`src/rtl/tff_counter_if.sv`:
```
// tff_counter_if: control/data bundle between a tff_counter and its driver
interface tff_counter_if #(
    parameter int WIDTH = 4
);
    logic             en;
    logic             mode;
    logic [WIDTH-1:0] t;
    logic             up;
    logic             load;
    logic [WIDTH-1:0] d;
    logic [WIDTH-1:0] q;
    logic             tc;
    modport master (output en, mode, t, up, load, d, input q, tc);
    modport slave  (input en, mode, t, up, load, d, output q, tc);
endinterface

```
`src/rtl/tff_counter.sv`:
```
// tff_counter: WIDTH-bit toggle bank or wrap/saturate up/down counter with load and terminal count
module tff_counter #(
    parameter int WIDTH    = 4,
    parameter int MAX_VAL  = 2**WIDTH-1,
    parameter int SATURATE = 0
) (
    input logic          clk,
    input logic          rst,
    tff_counter_if.slave bus
);
    localparam logic [WIDTH-1:0] MAX = WIDTH'(MAX_VAL);
    localparam bit SAT = SATURATE != 0;
    logic [WIDTH-1:0] q_q, q_d;
    logic             tc_q, tc_d;
    // next state: load beats stepping; tc only marks a boundary step taken on this edge
    always_comb begin
        q_d  = q_q;
        tc_d = 1'b0;
        if (bus.load) begin
            q_d = (bus.mode && bus.d > MAX) ? MAX : bus.d;
        end else if (bus.en && !bus.mode) begin
            q_d = q_q ^ bus.t;
        end else if (bus.en && bus.up) begin
            tc_d = q_q >= MAX;
            q_d  = !tc_d ? q_q + 1'b1 : SAT ? MAX : '0;
        end else if (bus.en) begin
            tc_d = q_q == '0;
            q_d  = tc_d ? (SAT ? '0 : MAX) : q_q > MAX ? MAX : q_q - 1'b1;
        end
    end
    // state register with synchronous reset
    always_ff @(posedge clk) begin
        if (rst) begin
            q_q  <= '0;
            tc_q <= 1'b0;
        end else begin
            q_q  <= q_d;
            tc_q <= tc_d;
        end
    end
    assign bus.q  = q_q;
    assign bus.tc = tc_q;
endmodule

```
`src/flat_wrapper.sv`:
```
// flat-port wrapper written by rule: the top's interface ports become plain ports
module tff_counter_flat 
#(
    parameter int WIDTH    = 4,
    parameter int MAX_VAL  = 2**WIDTH-1,
    parameter int SATURATE = 0
)
  (clk, rst, bus_en, bus_mode, bus_t, bus_up, bus_load, bus_d, bus_q, bus_tc);
  tff_counter_if #(.WIDTH(WIDTH)) bus_i ();
  input logic clk;
  input logic rst;
  input wire logic [$bits(bus_i.en)-1:0] bus_en;
  input wire logic [$bits(bus_i.mode)-1:0] bus_mode;
  input wire logic [$bits(bus_i.t)-1:0] bus_t;
  input wire logic [$bits(bus_i.up)-1:0] bus_up;
  input wire logic [$bits(bus_i.load)-1:0] bus_load;
  input wire logic [$bits(bus_i.d)-1:0] bus_d;
  output wire logic [$bits(bus_i.q)-1:0] bus_q;
  output wire logic [$bits(bus_i.tc)-1:0] bus_tc;
  assign bus_i.en = bus_en;
  assign bus_i.mode = bus_mode;
  assign bus_i.t = bus_t;
  assign bus_i.up = bus_up;
  assign bus_i.load = bus_load;
  assign bus_i.d = bus_d;
  assign bus_q = bus_i.q;
  assign bus_tc = bus_i.tc;
  tff_counter #(.WIDTH(WIDTH), .MAX_VAL(MAX_VAL), .SATURATE(SATURATE)) u_core (.clk(clk), .rst(rst), .bus(bus_i));
endmodule
```
`config.mk`:
```
export PLATFORM = ihp-sg13g2
export DESIGN_NAME = tff_counter_flat
export DESIGN_NICKNAME = d
export VERILOG_FILES = /design/src/rtl/tff_counter_if.sv /design/src/rtl/tff_counter.sv /design/src/flat_wrapper.sv
export SDC_FILE = /design/constraint.sdc
export NUM_CORES = 1
export LEC_CHECK = 0
export BUFFER_PORTS_ARGS = -buffer_cell sg13g2_buf_2
export CORE_AREA = 18 18 81 84
export CTS_BUF_LIST = sg13g2_buf_8
export DETAILED_ROUTE_END_ITERATION = 6
export DIE_AREA = 0 0 99 102
export GPL_ROUTABILITY_DRIVEN = 1
export PLACE_DENSITY = 0.4
export SETUP_SLACK_MARGIN = 0.4
export SYNTH_ARGS = -nofsm -noshare
export SYNTH_HDL_FRONTEND = slang
export SYNTH_SLANG_ARGS = --single-unit
```
`constraint.sdc`:
```
create_clock -name clk -period 1.2 [get_ports clk]
set_clock_uncertainty 0.15 [all_clocks]
set_input_delay 0 -clock clk [delete_from_list [all_inputs] [get_ports clk]]
set_output_delay 0 -clock clk [all_outputs]
set_load 0.005 [all_outputs]
```
==> results.py, run 1 <==
metrics = {
    "clock_network": {
        "cts.clk_slew.worst_paths_ps": 20,
        "root_buffer": "buf_8",
        "cts_tree": "built",
        "cts.htree.levels": 1,
        "clk_latency_ps": 120,
        "cts_buffer_depth": 2,
        "cts_hold_buf": 6,
        "numCtsBuffers": 3,
        "clock_sinks": 5,
    },
    "drt": {
        "drtAntennaViolNets": 0,
        "num_vias": 469,
        "vias_per_cell": 5.15,
        "routed_wl_um": 2080,
        "wirelength_metal2_um": 1120,
        "drcViolationCount": 0,
        "wl_metal4_um": 13,
        "wl_metal3_um": 941,
        "wl_per_cell_um": 22.8,
        "drtIter0Drc": 13,
        "first_pass_iters": 3,
    },
    "setup_path": {
        "crit_slowest_cell": "dfrbpq_2",
        "reg2regPathDepth": 4,
        "path_class": "reg2reg",
        "path_max_fanout": 5,
        "cp_data_required_time_ps": 1060,
        "critical_path_arrival_ps": 810,
        "reg2reg_to": "u_core.bus.q[3]$_SDFFE_PP0P_",
        "cp-endpoint": "u_core.bus.q[3]$_SDFFE_PP0P_",
        "cp-end-kind": "register",
        "r2r_start": "u_core.bus.q[1]$_SDFFE_PP0P_",
        "start_kind": "register",
        "crit_start": "u_core.bus.q[1]$_SDFFE_PP0P_",
        "max_stage_delay_ps": 200,
        "crit_chain": "and4_1 -> a22oi_1 -> mux2_1 -> or2_1",
        "rrSetupSlack_ps": 250,
    },
    "sta": {
        "drv_fanout": 0,
        "min_period_ps": 951,
        "finalHoldViolations": 1,
        "slew_violations": 0,
        "post-route-period-util_pct": 79.3,
        "hold_ws_ps": -53.1,
        "rsz0062_at_grt": "true",
        "timing.fmax_ghz": 1.05,
        "relSlewSlack_pct": 94.2,
        "finalSetupViolCount": 0,
        "setup_ws_ps": 249,
        "fin_tns_setup_ps": 0,
        "worst-slew-pin-transition_ps": 145,
    },
    "floorplan": {
        "initial_core_util_pct": 18.9,
        "fp.dieArea_mm2": 0.0101,
        "nWellTaps": 0,
        "fp.dieW_um": 99,
        "die_y_um": 102,
        "io_pins": 19,
        "num_rows": 17,
        "core_region_area_mm2": 0.00401,
    },
    "global_routing": {
        "grt_pass1_wl_um": 3230,
        "grt_pass1_vias": 503,
        "gr-total-overflow": 0,
        "antenna_found_initial": 0,
        "grt_usage_pct": 3.10,
        "grt_max_degree": 9,
    },
    "synthesis": {
        "synthCells": 54,
        "synth-warning-count": 1,
        "avgSynthCellArea_um2": 14.0,
        "ys_ff_latch": 5,
        "netlist_area_um2": 757,
        "synth_cell_types": 22,
        "synth-seq-area-share_pct": 32.4,
    },
    "hold_path": {
        "hold_path_class": "in2reg",
    },
    "pwr": {
        "p_leak_nw": 182,
        "power_density_mw_per_mm2": 521,
        "ir_drop_uv": 1900,
    },
    "finish": {
        "final_cell_mix": "19 x buf_2, 6 x o21ai_1, 6 x nor2b_1, 6 x dlygate4sd3_1",
        "nNetsFinal": 106,
        "drive_above_1_share_pct": 30.8,
        "finalCoreUtilization_pct": 28.8,
        "mostFrequentLayoutCell": "buf_2",
        "syn_to_final_growth_pct": 52.8,
        "nFillCells": 290,
        "antennaDiodeCount": 0,
        "design_area_mm2": 0.00116,
    },
    "status": {
        "violations": "negative hold slack",
        "outcome": "complete, but fails checks",
    },
    "place": {
        "pre_cts_ws_ps": 220,
        "dp_hpwl_um": 1510,
        "portBuffers": 18,
        "placed_cell_area_um2": 938,
        "gp_congestion": 0.474,
    },
    "job": {
        "max_cap_violations": 0,
    },
}
-- metrics by stage --
step | power, mW | hold WS (ps) | instances
2_1_floorplan | 0.301 | -97.3 | 58
3_3_place_gp | 0.338 | 38.7 | 76
3_5_place_dp | 0.338 | 37.5 | 76
4_1_cts | 0.605 | -48.8 | 91
5_1_grt | 0.632 | -33.5 | 91
6_report | 0.602 | -53.1 | 91
-- registers in the layout, summed over array words and instances (netlist names) --
signal / count
u_core.bus.q: 4
u_core.bus.tc: 1
-- synth_stat cells, drive strengths merged --
cell    n  share of area (%)
xnor2   3                5.8
dfrbpq  5                 32
inv     4                2.9
a22oi   1                1.4
and3    1                1.7
a21oi   5                6.0
nand2   3                2.9
a221oi  1                1.9
nand4   2                2.9
and2    2                2.4
nand2b  3                3.6
o21ai   6                7.2
or2     2                2.4
nor2    1               0.96
nor4    3                5.8
and4    1                1.9
buf     1                3.1
nor2b   6                7.2
mux2    2                4.8
tiehi   1               0.96
or3     1                1.9
-- metal layers --
layer	up-vias	global-route usage (%)	share of wire [%]
Metal5	-	0	0
Metal4	0	0	0.63
Metal3	4	4.91	45
Metal2	202	7.76	54
Metal1	263	-	-
-- layout make-up --
type	count	area, µm²	share of cell area [%]
repair buffers	30	307	26.5
tie cells	5	36.3	3.14
clock buffers	3	70.8	6.12
inverters	4	21.8	1.88
clock inverters	1	5.44	0.471
flip-flops and latches	5	250	21.7
multi-input cells	43	464	40.2
-- repair_timing --
item                                    4_1_cts  5_1_grt
hold endpoints to repair                      4        1
endpoints found under the setup margin        4        5
setup buffers                                 5        0
gates resized for setup                       2        0
pin swaps                                     2        0
-- critical path, delay by kind of cell (launching register included) --
family          cells  cell delay [ps]
compound gates      1               70
flops               1              200
mux                 1              140
simple gates        2              280
-- power by group --
group,internal (mW),switching (mW)
clock,0.186,0.0615
sequential,0.242,0.00900
combinational,0.0589,0.0445
total,0.487,0.115
-- how the worst min path moves through the flow --
| stage | startpoint | endpoint | slack, ps | depth (start not counted) |
|---|---|---|---|---|
| after floorplan | rst | u_core.bus.q[0]$_SDFFE_PP0P_ | -100 | 1 |
| after global placement | bus_d[0] | u_core.bus.q[0]$_SDFFE_PP0P_ | 40 | 3 |
| after detailed placement | bus_d[0] | u_core.bus.q[0]$_SDFFE_PP0P_ | 40 | 3 |
| after CTS | bus_mode | u_core.bus.tc$_SDFF_PP0_ | -50 | 3 |
| after global routing | bus_mode | u_core.bus.tc$_SDFF_PP0_ | -30 | 3 |
| final | bus_mode | u_core.bus.tc$_SDFF_PP0_ | -50 | 3 |
-- cell families after synthesis --
kind of cell / after synthesis / share of synthesized area [%]
compound gates: 13 / 16.5
flops: 5 / 32.4
mux: 2 / 4.80
other cells: 1 / 0.959
buf+inv: 5 / 6.00
simple gates: 25 / 33.6
xor+xnor: 3 / 5.76
Power figures use the tool's default switching activity.
==> inputs of run 2 (changes only) <==
==> constraint.sdc (replaced) <==
create_clock -name clk -period 1 [get_ports clk]
set_clock_uncertainty 0.15 [all_clocks]
set_input_delay 0 -clock clk [delete_from_list [all_inputs] [get_ports clk]]
set_output_delay 0 -clock clk [all_outputs]
set_load 0.005 [all_outputs]
==> results.py, run 2 (same netlist as run 1, synthesis figures left out) <==
metrics = {
    "status": {
        "outcome": "complete, but fails checks",
        "violations": "negative hold slack",
    },
    "pwr": {
        "report.power.total_mw": 0.730,
        "p_sw_share_pct": 19.2,
        "p_switching_mw": 0.140,
        "p_leak_nw": 183,
        "p_int_mw": 0.590,
        "p_seq_share_pct": 41.4,
        "clockPowerShare_pct": 41.0,
        "power_density_mw_per_mm2": 646,
        "ir_drop_uv": 2490,
        "pwr-share-comb_pct": 17.7,
    },
    "hold_path": {
        "min-delay-start": "bus_d[0]",
        "hold_path_class": "in2reg",
        "hold_depth": 3,
        "min_to": "u_core.bus.q[0]$_SDFFE_PP0P_",
    },
    "global_routing": {
        "grt_pass1_wl_um": 3000,
        "gr-total-overflow": 0,
        "grt_usage_pct": 2.94,
        "grt_pass1_vias": 507,
        "grt_max_degree": 9,
        "antenna_found_initial": 0,
    },
    "drt": {
        "wl_metal4_um": 0,
        "vias_per_cell": 5.13,
        "first_pass_iters": 2,
        "top_layer_used": "Metal3",
        "wirelength_metal2_um": 998,
        "drcViolationCount": 0,
        "drtAntennaViolNets": 0,
        "routed_wl_um": 1880,
        "drtIter0Drc": 17,
        "num_vias": 457,
        "wl_per_cell_um": 21.1,
        "wl_metal3_um": 877,
    },
    "clock_network": {
        "numCtsBuffers": 3,
        "cts.clk_slew.worst_paths_ps": 20,
        "clk_latency_ps": 120,
        "cts.htree.levels": 1,
        "root_buffer": "buf_8",
        "cts_buffer_depth": 2,
        "cts_tree": "built",
        "clock_sinks": 5,
    },
    "place": {
        "dp_hpwl_um": 1430,
        "portBuffers": 18,
        "pre_cts_ws_ps": 25.6,
        "placed_cell_area_um2": 945,
        "gp_congestion": 0.506,
    },
    "sta": {
        "hold_ws_ps": -93.9,
        "min_period_ps": 953,
        "finalSetupViolCount": 0,
        "finalHoldViolations": 4,
        "rsz0062_at_grt": "true",
        "timing.fmax_ghz": 1.05,
        "slew_violations": 0,
        "setup_ws_ps": 47.4,
        "relSlewSlack_pct": 94.3,
        "fin_tns_setup_ps": 0,
        "drv_fanout": 0,
        "worst-slew-pin-transition_ps": 143,
        "post-route-period-util_pct": 95.3,
    },
    "finish": {
        "antennaDiodeCount": 0,
        "drive_above_1_share_pct": 38.2,
        "syn_to_final_growth_pct": 49.4,
        "design_area_mm2": 0.00113,
        "nNetsFinal": 104,
        "final_cell_mix": "21 x buf_2, 6 x o21ai_1, 6 x nor2b_1",
        "mostFrequentLayoutCell": "buf_2",
        "finalCoreUtilization_pct": 28.2,
        "largest_reg_flops": 4,
    },
    "setup_path": {
        "reg2reg_to": "u_core.bus.q[1]$_SDFFE_PP0P_",
        "cp_data_required_time_ps": 840,
        "reg2regPathDepth": 5,
        "cp-end-kind": "register",
        "path_class": "reg2reg",
        "path_max_fanout": 6,
        "r2r_start": "u_core.bus.q[0]$_SDFFE_PP0P_",
        "rrSetupSlack_ps": 50,
        "critical_path_arrival_ps": 790,
        "max_stage_delay_ps": 200,
        "crit_slowest_cell": "dfrbpq_2",
        "crit_chain": "buf_1 -> xnor2_1 -> a21oi_2 -> mux2_1 -> o21ai_1",
        "start_kind": "register",
    },
    "job": {
        "max_cap_violations": 0,
    },
    "floorplan": {
        "initial_core_util_pct": 18.9,
        "die_y_um": 102,
        "io_pins": 19,
        "nWellTaps": 0,
        "core_region_area_mm2": 0.00401,
        "fp.dieW_um": 99,
        "fp.dieArea_mm2": 0.0101,
        "num_rows": 17,
    },
}
[run 2: changes by cell type in the layout (fill, tap and decap cells not counted), sizes merged]
cell         before  now
buf              27   31
dlygate4sd3       6    0
[run 2: how the worst max path moves through the flow]
| stage | from | end | slack [ps] | cells after the start |
|---|---|---|---|---|
| 3_3_place_gp | u_core.bus.q[0]$_SDFFE_PP0P_ | u_core.bus.q[3]$_SDFFE_PP0P_ | 40 | 4 |
| 3_5_place_dp | u_core.bus.q[1]$_SDFFE_PP0P_ | u_core.bus.q[3]$_SDFFE_PP0P_ | 30 | 4 |
| 5_1_grt | u_core.bus.q[1]$_SDFFE_PP0P_ | u_core.bus.q[3]$_SDFFE_PP0P_ | -20 | 4 |
| 4_1_cts | u_core.bus.q[1]$_SDFFE_PP0P_ | u_core.bus.q[3]$_SDFFE_PP0P_ | 50 | 4 |
| 2_1_floorplan | u_core.bus.q[1]$_SDFFE_PP0P_ | u_core.bus.q[3]$_SDFFE_PP0P_ | 70 | 4 |
| 6_report | u_core.bus.q[0]$_SDFFE_PP0P_ | u_core.bus.q[1]$_SDFFE_PP0P_ | 50 | 5 |
[run 2: power groups by stage]
stage                     Combinational, mW  Sequential, mW  Clock (mW)
after CTS                             0.120           0.302       0.305
after global placement                0.101           0.305           0
final                                 0.129           0.302       0.299
after global routing                  0.144           0.305       0.314
after floorplan                      0.0572           0.303           0
after detailed placement             0.0996           0.306           0
[run 2: cell type report]
cell class / instances / area (µm²)
Tie cell: 5 / 36.3
Inverter: 4 / 21.8
Clock buffer: 3 / 70.8
Multi-Input combinational cell: 43 / 470
Fill cell: 292 / 2880
Sequential cell: 5 / 252
Clock inverter: 1 / 5.44
Timing Repair Buffer: 28 / 274
[run 2: per-layer routing]
metal / track usage [%] / up-vias
Metal3: 5.43 / 0
Metal5: 0 / -
Metal4: 0 / 0
Metal1: - / 259
Metal2: 6.39 / 198
[run 2: timing repair]
action	4_1_cts	5_1_grt
endpoints found under the setup margin	8	9
setup buffers	4	4
pin swaps	2	5
hold endpoints to repair	4	4
resized for setup	4	6
[run 2: through the flow]
stage / hold slack (ps) / instances
after floorplan: -97.3 / 58
after global placement: 38.3 / 77
after detailed placement: 35.5 / 77
after CTS: -96.5 / 85
after global routing: -81.6 / 89
final: -93.9 / 89
[run 2: worst max-delay path, delay by kind of cell, from the launching register on]
kind / cells / cell delay (ps)
AOI/OAI and AO/OA: 2 / 120
muxes: 1 / 170
DFF: 1 / 200
xor gates and xnor gates: 1 / 100
buffers and inverters: 1 / 80
